$ cat config.mk
export PLATFORM = asap7
export DESIGN_NAME = adder_accumulator
export DESIGN_NICKNAME = d
export VERILOG_FILES = /design/src/rtl/adder_pkg.sv /design/src/rtl/sat_adder.sv /design/src/rtl/adder_accumulator.sv
export SDC_FILE = /design/constraint.sdc
export NUM_CORES = 1
export LEC_CHECK = 0
export BUFFER_PORTS_ARGS = -buffer_cell BUFx4_ASAP7_75t_R
export CAP_MARGIN = 20
export CORE_UTILIZATION = 50
export CORNER = BC
export CTS_CLUSTER_SIZE = 24
export DETAILED_ROUTE_END_ITERATION = 10
export GPL_TIMING_DRIVEN = 0
export PLACE_DENSITY = 0.79
export SLEW_MARGIN = 20
export SYNTH_ARGS = -nofsm -noshare
export SYNTH_HDL_FRONTEND = slang
export SYNTH_SLANG_ARGS = --single-unit
$ cat constraint.sdc
# times in ps, capacitances in fF
create_clock -name clk -period 210 [get_ports clk]
set_clock_uncertainty 5 [all_clocks]
set_input_delay 42 -clock clk [delete_from_list [all_inputs] [get_ports clk]]
set_output_delay 42 -clock clk [all_outputs]
set_load 0.5 [all_outputs]
$ cat src/rtl/adder_pkg.sv
// Shared types and helpers for the adder result stream and its accumulator.
package adder_pkg;

    // Burst accumulator control states.
    typedef enum logic [1:0] {
        IDLE  = 2'd0,
        ACCUM = 2'd1,
        DONE  = 2'd2
    } acc_state_t;

    // Working width for the zero-extension helper; callers cast down to their own width.
    localparam int EXT_W = 32;

    // Build the sample value {carry,sum} from an adder result, zero-extended to EXT_W.
    // sum must already be zero-extended above add_bit.
    function automatic logic [EXT_W-1:0] sample_ext(
        input logic             carry,
        input logic [EXT_W-1:0] sum,
        input int               add_bit
    );
        logic [EXT_W-1:0] carry_ext;
        carry_ext = {{(EXT_W-1){1'b0}}, carry};
        return (carry_ext << add_bit) | sum;
    endfunction

endpackage

$ cat src/rtl/sat_adder.sv
// Combinational saturating adder: a + b clamped to all-ones, with an overflow flag.
module sat_adder #(
    parameter int acc_bit = 8
) (
    input  logic [acc_bit-1:0] a_i,
    input  logic [acc_bit-1:0] b_i,
    output logic [acc_bit-1:0] sum_o,
    output logic               ovf_o
);

    // One extra bit catches the carry out of the top position.
    logic [acc_bit:0] full_sum;

    assign full_sum = {1'b0, a_i} + {1'b0, b_i};
    assign ovf_o    = full_sum[acc_bit];
    assign sum_o    = ovf_o ? {acc_bit{1'b1}} : full_sum[acc_bit-1:0];

endmodule

$ cat src/rtl/adder_accumulator.sv
// Accumulates fixed-length bursts of {carry,sum} adder results into a saturating
// register and hands each burst total downstream over a valid/ready handshake.
// Requires acc_bit >= add_bit+1 and burst_len >= 1.
module adder_accumulator
    import adder_pkg::*;
#(
    parameter int add_bit   = 4,
    parameter int acc_bit   = 8,
    parameter int burst_len = 8
) (
    input  logic               clk,
    input  logic               reset,
    input  logic               clr,
    input  logic               in_valid,
    output logic               in_ready,
    input  logic [add_bit-1:0] sum,
    input  logic               carry,
    output logic               out_valid,
    input  logic               out_ready,
    output logic [acc_bit-1:0] result,
    output logic               ovf
);

    localparam int               CNT_W    = $clog2(burst_len + 1);
    localparam logic [CNT_W-1:0] CNT_ONE  = CNT_W'(1);
    localparam logic [CNT_W-1:0] CNT_LAST = CNT_W'(burst_len - 1);

    acc_state_t         state_q, state_d;
    logic [acc_bit-1:0] acc_q, acc_d;
    logic [CNT_W-1:0]   cnt_q, cnt_d;
    logic               ovf_q, ovf_d;

    logic [acc_bit-1:0] sample;
    logic [acc_bit-1:0] add_sum;
    logic               add_ovf;
    logic               accept;

    assign sample = acc_bit'(sample_ext(carry, EXT_W'(sum), add_bit));
    assign accept = in_valid & in_ready;

    sat_adder #(
        .acc_bit (acc_bit)
    ) u_sat_adder (
        .a_i   (acc_q),
        .b_i   (sample),
        .sum_o (add_sum),
        .ovf_o (add_ovf)
    );

    // State register.
    // NOTE: sequential state uses non-blocking assignments so every flop samples
    // pre-edge values regardless of statement order.
    always_ff @(posedge clk or negedge reset) begin
        if (!reset) begin
            state_q <= IDLE;
        end else begin
            state_q <= state_d;
        end
    end

    // Next-state decode; clr overrides every other event.
    // NOTE: the default assignment at the top keeps this block free of inferred latches.
    always_comb begin
        state_d = state_q;
        if (clr) begin
            state_d = IDLE;
        end else begin
            case (state_q)
                IDLE: begin
                    if (accept) begin
                        state_d = (burst_len == 1) ? DONE : ACCUM;
                    end
                end
                ACCUM: begin
                    if (accept && (cnt_q == CNT_LAST)) begin
                        state_d = DONE;
                    end
                end
                DONE: begin
                    if (out_ready) begin
                        state_d = IDLE;
                    end
                end
                default: state_d = IDLE;
            endcase
        end
    end

    // Handshake outputs decoded directly from the state.
    always_comb begin
        in_ready  = (state_q != DONE);
        out_valid = (state_q == DONE);
    end

    // Datapath next values: load, accumulate, hand off or flush.
    always_comb begin
        acc_d = acc_q;
        cnt_d = cnt_q;
        ovf_d = ovf_q;
        if (clr) begin
            acc_d = '0;
            cnt_d = '0;
            ovf_d = 1'b0;
        end else begin
            case (state_q)
                IDLE: begin
                    if (accept) begin
                        acc_d = sample;
                        cnt_d = CNT_ONE;
                    end
                end
                ACCUM: begin
                    if (accept) begin
                        acc_d = add_sum;
                        cnt_d = cnt_q + CNT_ONE;
                        ovf_d = ovf_q | add_ovf;
                    end
                end
                DONE: begin
                    if (out_ready) begin
                        acc_d = '0;
                        cnt_d = '0;
                        ovf_d = 1'b0;
                    end
                end
                default: begin
                    acc_d = '0;
                    cnt_d = '0;
                    ovf_d = 1'b0;
                end
            endcase
        end
    end

    // Datapath registers; result and ovf are driven straight from these.
    always_ff @(posedge clk or negedge reset) begin
        if (!reset) begin
            acc_q <= '0;
            cnt_q <= '0;
            ovf_q <= 1'b0;
        end else begin
            acc_q <= acc_d;
            cnt_q <= cnt_d;
            ovf_q <= ovf_d;
        end
    end

    assign result = acc_q;
    assign ovf    = ovf_q;

endmodule

* Yosys cells after proc, flatten, opt, wreduce, memory -nomap -nowiden
Index checks and enable logic that the tools add are counted.
Operators by class: $add $sub $neg 2, multipliers 0, div/mod/pow operators 0, $lt $le $gt $ge 0, equal/unequal tests 9, shift-type cells 0, muxes and demuxes 20, bitwise logic cells 3, reductions and logical operators 5
Operator list (count):
- 8-bit two-way mux | 5
- 8-bit one-hot mux with 3 select lines | 1
- 4-bit two-way mux | 4
- 4-bit one-hot mux with 3 select lines | 1
- 8-bit by 5-bit adder with 9-bit output | 1
- 3-bit inequality test (second input constant) | 3
- 3-bit AND reduction | 3
- 2-bit two-way mux | 4
- 2-bit one-hot mux with 3 select lines | 1
- 5-bit by 4-bit OR with 5-bit output | 1
- 4-bit by 1-bit adder with 4-bit output (second input constant) | 1
- 4-bit by 3-bit equality test with 1-bit output (second input constant) | 1
- 2-bit inequality test (second input constant) | 2
- 1-bit two-way mux | 3
- 3-bit by 2-bit inequality test with 1-bit output (second input constant) | 1
- 1-bit one-hot mux with 3 select lines | 1
- 2-bit by 1-bit equality test with 1-bit output (second input constant) | 1
- 2-bit equality test (second input constant) | 1
- 2-bit logical NOT | 1
- 1-bit bitwise AND | 1
- 1-bit logical AND | 1
- 1-bit OR | 1
Storage, ports and cells: register bits 15, bits in latches 0, bits in writable memories 0, ROM bits 0, input bits 10, output and inout bits 11, logic and storage cells 43, memories 0

* Depth between registers and ports, before layout
Gate-level depths: netlist (run 1).
depth after elaboration 6, depth in mapped cells 10, depth with buffers taken out 10

* Cells and area by module
Synthesis (run 1) repeated with hierarchy kept, for this count alone.
Second synthesis, totals: cell total of the unflattened synthesis 140, area, all modules 18.021 um^2
By module, submodules not included:
- adder_accumulator | times used 1, cells each 94, area each 12.583 um^2, sequential area each 5.686 um^2
- sat_adder | times used 1, cells each 46, area each 5.438 um^2, sequential area each 0.000 um^2

* Worst setup path before layout (run 1)
Ideal clock, no wire load.
path type register to register, from reg acc_q[0], in the netlist result[0], to reg acc_q[0], in the netlist result[0], library setup time 5.9 ps, arrival time 218.8 ps, data required time 199.1 ps, path slack -19.7 ps, stages on the path, launching flop included 10, buffers on the path 0, clock period less this slack 229.7 ps, path through DFFASRHQNx1 INVx1 NAND2x1 FAx1 OR2x2 AO221x2 AND3x1 AO21x2 AND2x4 AO222x2
Between the ends: longest elaborated chain between the ends 5
RTL lines:
- start, declared | RTL line adder_accumulator.sv:29 | logic [acc_bit-1:0] acc_q, acc_d;
- start signal, assigned | RTL line adder_accumulator.sv:138 | acc_q <= '0;
- start signal, assigned | RTL line adder_accumulator.sv:142 | acc_q <= acc_d;
- 8-bit by 5-bit adder with 9-bit output | RTL line sat_adder.sv:14 | assign full_sum = {1'b0, a_i} + {1'b0, b_i};
- 8-bit two-way mux | RTL line sat_adder.sv:16 | assign sum_o = ovf_o ? {acc_bit{1'b1}} : full_sum[acc_bit-1:0];
- 8-bit two-way mux | RTL line adder_accumulator.sv:113 | if (accept) begin
- 8-bit one-hot mux with 3 select lines | RTL line adder_accumulator.sv:105 | case (state_q)
- 8-bit two-way mux | RTL line adder_accumulator.sv:100 | if (clr) begin
No other way between the ends. The select of a mux whose other input is x is not followed. A chain may end at the register's enable or synchronous reset.

* Final worst setup path (run 1)
Ends and elaborated chain as after synthesis.

==> impl_metrics.tcl, run 1 <==
set metrics [dict create \
    status "complete, but fails checks" \
    violations "setup timing" \
    die_x_um 7.55 \
    synth_top_area_share_pct 36.9 \
    dr.first_iter.drc_count 37 \
    synth-seq-area-share_pct 36.9 \
    root_buffer "BUFx2" \
    antenna_cells 0 \
    ys.flop_type "DFFASRHQNx1" \
    synth_commonest_cells "INVx1, AO21x1, DFFASRHQNx1" \
    drcViolationCount 0 \
    numPortBuffers 20 \
    design_area_um2 20.1 \
    viasPerCell 6.24 \
    num-fill-cells 178 \
    drive_above_1_share_pct 38.9 \
    p_leak_nw 10.4 \
    synth.distinct_cells 32 \
    grt_pass1_vias 1191 \
    synthTopCellsByArea "DFFASRHQNx1, AO21x1, INVx1, AND3x1, XNOR2x2" \
    wire_per_inst_um 1.52 \
    die_y_um 7.55 \
    ys_async_sr_fraction_pct 100 \
    setup_viol 9 \
    intPower_mw 0.199 \
    htree_levels 1 \
    cts.sinks 15 \
    cts_tree "done" \
    finalNetCount 175 \
    fp-row-count 20 \
    num_vias 1260 \
    cp.arrival_ps 261 \
    yosys_register_bits 15 \
    worst-path-max-fanout 7 \
    multi_input_area_um2 8.59 \
    grt_max_degree 16 \
    synth.most_common_cell "INVx1" \
    ios 21 \
    clockBufferDepth 2 \
    hold_buffers 0 \
    crit_start "result[0]$_DFFE_PN0P_" \
    yosys_warnings 1 \
    min_period_over_period_pct 112 \
    hold_viol 0 \
    wl_um 307 \
    maxCapViolations 0 \
    drt-pass1-iter-count 3 \
    setup_ws_ps -25.9 \
    gr-usage-all-layers_pct 6.85 \
    regArea_um2 5.69 \
    hpwl_um 239 \
    max_freq_ghz 4.24 \
    worstHoldPathType "primary input to asynchronous set/reset pin" \
    area_growth_pct 30.7 \
    cts_made_buffers 3 \
    comb_power_share_pct 45.3 \
    synth.avg_cell_area_um2 0.130 \
    p_sw_mw 0.116 \
    switching_share_pct 36.9 \
    worstPathRequired_ps 235 \
    clk_latency_ps 32 \
    fin_crit_ps 236 \
    pwr-share-clk_pct 19.1 \
    powerDensity_nw_per_um2 15600 \
    grt_pass1_wl_um 513 \
    fin_total_pwr_mw 0.315 \
    critical_path.endpoint_type "flip-flop" \
    syn_area_um2 15.4 \
    finalSetupTns_ps -199 \
    start_kind "flip-flop" \
    syn_inst 118 \
    sequentialPowerShare_pct 35.5 \
    post_dp_cell_area_um2 19.2 \
    fp.coreArea_um2 29.7 \
    worstMarginPinSlew_ps 43.9 \
    globalplace.congestion 0.483 \
    rsz0062_at_grt "true" \
    peakVddDrop_v 0.00858 \
    die_area_um2 57.0 \
    drtAntennaViolNets 0 \
    path_class "flip-flop to flip-flop" \
    overflow 0 \
    start_util_pct 51.8 \
    maxSlewViolCount 0 \
    r2r-start "result[0]$_DFFE_PN0P_" \
    clk_pin_slew_ps 20 \
    synth_top_area_cell "DFFASRHQNx1" \
    slew_headroom_pct 86.3 \
]
flip-flops by register name, indices dropped and copies added, names as in the netlist:
name and flops:
result 8, cnt_q 4, state_q 2, ovf 1
cells by family after synthesis:
logic type / count (synthesis) / share of synthesized area (%)
and+or+nand+nor: 32 / 20.4
buffers and inverters: 24 / 7.39
adders and majority gates: 4 / 4.36
DFF: 15 / 36.9
other: 1 / 0.284
xor gates and xnor gates: 3 / 3.13
AOI/OAI and AO/OA: 39 / 27.6
metal layers:
metal / vias to the layer above / routed length [um] / GRT usage, %
M4: 19 / 25 / 1.37
M1: 480 / - / -
M3: 78 / 158 / 14.3
M6: 0 / 0 / 0
M7: - / 0 / 0
M2: 683 / 108 / 14.8
M5: 0 / 14 / 2.79
worst max-delay path: stages, from the launching register on:
cell and delay [ps]:
DFFASRHQNx1 47, INVx2 10, NAND2x2 11, FAx1 19, AND2x2 21, AO221x2 28
AND3x1 16, AO21x2 26, AND2x4 19, AO222x2 29
cells in the final DEF (no fill, tap or decap):
cell	netlist	routed
AO21x2	1	1
BUFx4	0	20
AO222x2	1	1
AOI21x1	4	4
AO221x2	1	1
NAND2x1	3	2
AO21x1	16	16
NOR3x1	1	1
INVx1	20	18
OA211x2	3	3
OAI21x1	3	3
XNOR2x2	3	3
AND4x2	2	2
OR4x2	1	1
BUFx2	0	4
DFFASRHQNx1	15	15
NAND2x2	0	1
OA21x2	3	3
AO221x1	1	1
AO32x1	3	3
NAND3x1	1	1
INVx2	3	5
FAx1	2	2
TIEHIx1	1	15
BUFx3	1	7
OR3x1	3	3
AOI211x1	1	1
AND2x2	4	4
AO22x1	2	2
OR4x1	3	3
AND2x4	1	1
OR2x2	4	4
AND3x1	6	6
NOR2x1	3	3
MAJx2	2	2
metrics by stage:
step                util [%]  hold slack (ps)  setup WS [ps]  cells
floorplan                  -             20.1          -17.4    132
global placement        64.6             42.0          -34.2    192
detailed placement      64.6             42.8          -35.8    192
CTS                     66.8             4.97          -25.3    200
global route            67.6             4.69          -31.8    202
finish                  67.6             4.94          -25.9    202
layout make-up:
cell class	count	area share, %
Timing Repair Buffer	26	12.8
Sequential cell	15	28.3
Tap cell	40	5.80
Clock buffer	4	1.45
Tie cell	15	3.26
Multi-Input combinational cell	78	42.7
Inverter	23	5.36
Buffer	1	0.435
power by group through the flow:
stage | Combinational (mW) | Sequential, mW | Clock (mW)
finish | 0.143 | 0.112 | 0.0603
global route | 0.148 | 0.113 | 0.0642
CTS | 0.137 | 0.112 | 0.0612
detailed placement | 0.130 | 0.114 | 0
global placement | 0.128 | 0.114 | 0
floorplan | 0.100 | 0.113 | 0
path summary, 6_finish.rpt:
path	slack, ps	to	depth (start not counted)
max in group asynchronous	183	result[5]$_DFFE_PN0P_	1
min in group clk	15	state_q[1]$_DFFE_PN0P_	2
worst max register to register	-26	result[0]$_DFFE_PN0P_	9
worst min register to register	43	result[7]$_DFFE_PN0P_	1
worst max-delay path	-26	result[0]$_DFFE_PN0P_	9
worst min-delay path	5	ovf$_DFFE_PN0P_	1
repair_timing:
action,in CTS,in global routing
gates resized for setup,1,2
setup endpoints to repair,9,10
setup buffers,4,2
pin swaps,5,5
endpoints found under the hold margin,0,0
Power figures use the tool's default switching activity.
==> inputs of run 2 (changes only) <==
Settings changed: PLACE_DENSITY 0.79 to 0.81, RECOVER_POWER set to 50.
==> run 2 against run 1 <==
Against the previous run: the run still ends with setup timing unresolved; combinational power is essentially flat; worst setup slack worse by 5.0 ps; cell area is 0.15% lower; non-clock buffer count unchanged; critical path depth rose by 1; critical endpoint is now result[4]$_DFFE_PN0P_; routed wire length rose by 5.9%; critical path type unchanged; sequential cell count did not move; largest power group unchanged; register-to-register slack lost 5 ps; global-route usage rose by 0.25 points.
==> impl_metrics.tcl, run 2 (synthesis results as in run 1) <==
set metrics [dict create \
    status "complete, but fails checks" \
    violations "setup timing" \
    drtAntennaViolNets 0 \
    start_kind "flip-flop" \
    htree_levels 1 \
    final_common_cell "BUFx4" \
    peakVddDrop_v 0.00868 \
    die_x_um 7.55 \
    root_buffer "BUFx2" \
    worstPathRequired_ps 234 \
    instances_no_fill 202 \
    cp.arrival_ps 265 \
    dr.first_iter.drc_count 34 \
    path_class "flip-flop to flip-flop" \
    worstRegToRegCells 10 \
    setup_viol 9 \
    cts_made_buffers 3 \
    fp.coreArea_um2 29.7 \
    r2r-start "result[0]$_DFFE_PN0P_" \
    post_dp_cell_area_um2 19.2 \
    rr_endpoint "result[4]$_DFFE_PN0P_" \
    maxSlewViolCount 0 \
    start_util_pct 51.8 \
    rsz0062_at_grt "true" \
    min_period_over_period_pct 115 \
    clk_latency_ps 32 \
    worstMarginPinSlew_ps 49.7 \
    num_vias 1298 \
    final_cell_mix "BUFx4, INVx1, AO21x1, DFFASRHQNx1, TIEHIx1" \
    drt-pass1-iter-count 2 \
    grt_pass1_vias 1168 \
    drcViolationCount 0 \
    globalplace.congestion 0.469 \
    finalNetCount 175 \
    die_y_um 7.55 \
    grt_max_degree 16 \
    critical_path.endpoint_type "flip-flop" \
    wl_um 325 \
    fin_total_pwr_mw 0.317 \
    cts_tree "done" \
    drive_above_1_share_pct 38.9 \
    dp_cells 192 \
    cts.sinks 15 \
    hpwl_um 244 \
    gr-usage-all-layers_pct 7.10 \
    rrSetupSlack_ps -31 \
    clk_pin_slew_ps 20 \
    hold_viol 0 \
    fp-row-count 20 \
    overflow 0 \
    viasPerCell 6.43 \
    setup_ws_ps -30.9 \
    p_leak_nw 10.4 \
    slew_headroom_pct 84.5 \
    fin_crit_ps 241 \
    area_growth_pct 30.5 \
    worstHoldPathType "primary input to asynchronous set/reset pin" \
    grt_pass1_wl_um 527 \
    finalSetupTns_ps -238 \
    numPortBuffers 20 \
    final_core_util_pct 67.5 \
    wire_per_inst_um 1.61 \
    antenna_cells 0 \
    die_area_um2 57.0 \
    powerDensity_nw_per_um2 15800 \
    design_area_um2 20.1 \
    maxCapViolations 0 \
    ios 21 \
    largest_reg_flops 8 \
    clockBufferDepth 2 \
    worst-path-max-fanout 4 \
    max_freq_ghz 4.15 \
]
## run 2: metrics by stage
stage / setup slack [ps] / hold WS (ps)
after floorplan: -17.4 / 20.1
after global placement: -33.3 / 42.0
after detailed placement: -36.0 / 42.7
after CTS: -28.7 / 4.87
after global routing: -37.6 / 7.62
final: -30.9 / 8.47
## run 2: worst max path at each step
stage                          start                    end  cells past startpoint
3_3_place_gp                  sum[0]  result[0]$_DFFE_PN0P_                      9
3_5_place_dp                  sum[0]  result[0]$_DFFE_PN0P_                      9
6_report       result[0]$_DFFE_PN0P_  result[4]$_DFFE_PN0P_                     10
2_1_floorplan  result[0]$_DFFE_PN0P_  result[0]$_DFFE_PN0P_                      9
5_1_grt        result[0]$_DFFE_PN0P_  result[3]$_DFFE_PN0P_                     10
4_1_cts        result[0]$_DFFE_PN0P_  result[3]$_DFFE_PN0P_                     10
## run 2: critical path: stages, from the launching register on
cell and delay (ps):
DFFASRHQNx1 48, INVx2 12, NAND2x2 8, FAx1 24, OR2x2 22, AO221x2 24
BUFx3 15, AOI21x1 8, OR4x2 30, AO32x1 24, OA21x2 17
## run 2: area by class of cell
| cell class | count | area [um2] |
|---|---|---|
| Fill cell | 170 | 9.65 |
| Inverter | 23 | 1.08 |
| Sequential cell | 15 | 5.69 |
| Timing Repair Buffer | 26 | 2.54 |
| Multi-Input combinational cell | 78 | 8.59 |
| Buffer | 1 | 0.0875 |
| Clock buffer | 4 | 0.292 |
| Tie cell | 15 | 0.656 |
| Tap cell | 40 | 1.17 |
## run 2: report_power, final
group	switching (mW)	internal (mW)	leakage, nW	total (mW)
clock network	0.0345	0.0254	0.174	0.0599
registers	0.0177	0.0935	1.59	0.111
logic	0.0661	0.0798	8.59	0.146
## run 2: repair_timing
item	in CTS	in global routing
gates cloned	0	0
setup buffers	2	4
setup endpoints to repair	9	11
pin swaps	8	10
hold buffers	0	0
gates resized for setup	2	1
## run 2: metal layers
metal	wire length, um	vias up	track usage, %
M1	-	480	-
M4	26	19	1.22
M6	0	0	0
M7	0	-	0
M3	174	95	15.9
M5	16	0	2.79
M2	107	704	14.4
==> inputs of run 3 (changes only) <==
--- a/config.mk
+++ b/config.mk
@@ -6,12 +6,12 @@
 export NUM_CORES = 1
 export LEC_CHECK = 0
-export BUFFER_PORTS_ARGS = -buffer_cell BUFx4_ASAP7_75t_R
+export BUFFER_PORTS_ARGS = -buffer_cell BUFx2_ASAP7_75t_R
 export CAP_MARGIN = 20
-export CORE_UTILIZATION = 50
+export CORE_UTILIZATION = 45
 export CORNER = BC
 export CTS_CLUSTER_SIZE = 24
 export DETAILED_ROUTE_END_ITERATION = 10
 export GPL_TIMING_DRIVEN = 0
-export PLACE_DENSITY = 0.81
+export PLACE_DENSITY = 0.75
 export RECOVER_POWER = 50
 export SLEW_MARGIN = 20
==> constraint.sdc (replaced) <==
# times in ps, capacitances in fF
create_clock -name clk -period 210 [get_ports clk]
set_clock_uncertainty 5 [all_clocks]
set_input_delay 10.5 -clock clk [delete_from_list [all_inputs] [get_ports clk]]
set_output_delay 10.5 -clock clk [all_outputs]
set_load 0.5 [all_outputs]
==> run 3 against run 2 <==
Against the previous run: the run still ends with setup timing unresolved; sequential cell count unchanged; highest routed layer unchanged; power up 6.6%; register-to-register slack better by 3 ps.
==> impl_metrics.tcl, run 3 (synthesis results as in run 1) <==
set metrics [dict create \
    die_area_um2 61.6 \
    num_vias 1261 \
    maxSlewViolCount 0 \
    rrSetupSlack_ps -27 \
    fp-row-count 21 \
    root_buffer "BUFx2" \
    maxCapViolations 0 \
    min_path_cells 3 \
    final_common_cell "BUFx2" \
    hold_viol 0 \
    status "complete, but fails checks" \
    p_leak_nw 10.2 \
    viasPerCell 6.00 \
    die_x_um 7.85 \
    rr_endpoint "result[5]$_DFFE_PN0P_" \
    critical_path.endpoint_type "flip-flop" \
    grt_max_degree 16 \
    area_growth_pct 31.3 \
    overflow 0 \
    setup_viol 9 \
    finalNetCount 181 \
    htree_levels 1 \
    start_util_pct 47.0 \
    dp_cells 194 \
    wire_per_inst_um 1.48 \
    wl_m2_um 113 \
    antenna_cells 0 \
    globalplace.congestion 0.466 \
    worst-path-max-fanout 7 \
    clk_latency_ps 33 \
    start_kind "flip-flop" \
    die_y_um 7.85 \
    min_period_over_period_pct 113 \
    switching_share_pct 35.2 \
    hold_end "result[0]$_DFFE_PN0P_" \
    r2r-start "result[0]$_DFFE_PN0P_" \
    gr-usage-all-layers_pct 6.73 \
    wl_m4_um 21 \
    worstHoldPathType "primary input to flip-flop" \
    largest_reg_flops 8 \
    cp.arrival_ps 251 \
    drive_above_1_share_pct 41.1 \
    numPortBuffers 20 \
    p_sw_mw 0.119 \
    finalSetupTns_ps -208 \
    setup_ws_ps -27.4 \
    final_cell_mix "BUFx2, INVx1, AO21x1, DFFASRHQNx1, TIEHIx1" \
    cts_tree "done" \
    peakVddDrop_v 0.00931 \
    grt_pass1_wl_um 522 \
    cts_made_buffers 3 \
    fp.coreArea_um2 32.8 \
    drcViolationCount 0 \
    wl_m3_um 161 \
    drt-pass1-iter-count 3 \
    violations "setup timing" \
    rsz0062_at_grt "true" \
    dr.first_iter.drc_count 11 \
    max_freq_ghz 4.21 \
    ios 21 \
    worstPathRequired_ps 224 \
    slew_headroom_pct 83.6 \
    grt_pass1_vias 1222 \
    drtAntennaViolNets 0 \
    powerDensity_nw_per_um2 16700 \
    instances_no_fill 210 \
    intPower_mw 0.219 \
    comb_power_share_pct 41.2 \
    clockBufferDepth 2 \
    sequentialPowerShare_pct 32.6 \
    clk_pin_slew_ps 22 \
    worstRegToRegCells 9 \
    pwr-share-clk_pct 26.2 \
    cts.sinks 15 \
    hpwl_um 240 \
    fin_crit_ps 237 \
    worstMarginPinSlew_ps 52.4 \
    hp-start "sum[0]" \
    wl_um 311 \
    path_class "flip-flop to flip-flop" \
]
run 3: area by class of cell:
class | instances | area [um2]
Clock buffer | 4 | 0.452
Sequential cell | 15 | 5.69
Tap cell | 42 | 1.22
Timing Repair Buffer | 32 | 2.45
Buffer | 1 | 0.0875
Fill cell | 169 | 12.5
Tie cell | 15 | 0.656
Multi-Input combinational cell | 78 | 8.59
Inverter | 23 | 1.08
run 3: per-layer routing:
layer | GRT usage, % | part of all wire, %
M2 | 14.2 | 36
M3 | 13.9 | 52
M4 | 1.74 | 6.8
M5 | 3.17 | 5.1
M6 | 0 | 0
M7 | 0 | 0
run 3: power by group through the flow:
stage | clock network, mW | registers, mW | logic (mW)
after floorplan | 0 | 0.113 | 0.100
after global placement | 0 | 0.114 | 0.121
final | 0.0886 | 0.110 | 0.139
after global routing | 0.0918 | 0.111 | 0.145
after CTS | 0.0889 | 0.113 | 0.130
after detailed placement | 0 | 0.115 | 0.123
run 3: worst max path at each step:
stage,start,endpoint,depth (start not counted)
2_1_floorplan,result[0]$_DFFE_PN0P_,result[0]$_DFFE_PN0P_,9
3_3_place_gp,result[0]$_DFFE_PN0P_,result[0]$_DFFE_PN0P_,9
3_5_place_dp,result[0]$_DFFE_PN0P_,result[7]$_DFFE_PN0P_,10
4_1_cts,result[0]$_DFFE_PN0P_,result[3]$_DFFE_PN0P_,10
5_1_grt,result[0]$_DFFE_PN0P_,result[3]$_DFFE_PN0P_,10
6_report,result[0]$_DFFE_PN0P_,result[5]$_DFFE_PN0P_,9
run 3: timing repair:
action	CTS	global route
setup endpoints to repair	9	12
gates resized for setup	2	1
pin swaps	4	8
hold endpoints to repair	18	0
setup buffers	2	2
hold buffers	8	0
run 3: worst max-delay path, stage by stage, from the launching register on:
cell         delay (ps)
DFFASRHQNx1          49
INVx2                12
NAND2x2               8
FAx1                 22
OR2x2                20
AO221x2              25
AND3x1               21
AO21x2               21
AO32x1               19
AO22x1               18
run 3: stage by stage:
step	util (%)	worst slack [ps]	hold slack (ps)	power, mW	area [um2]
final	61.7	-27.4	3.95	0.338	20.2
after CTS	60.8	-28.5	2.71	0.332	19.9
after detailed placement	57.1	-30.6	11.6	0.238	18.7
after global placement	57.1	-28.5	11.4	0.236	18.7
after global routing	61.7	-34.5	4.08	0.348	20.2
after floorplan	-	-17.4	-11.4	0.213	16.0
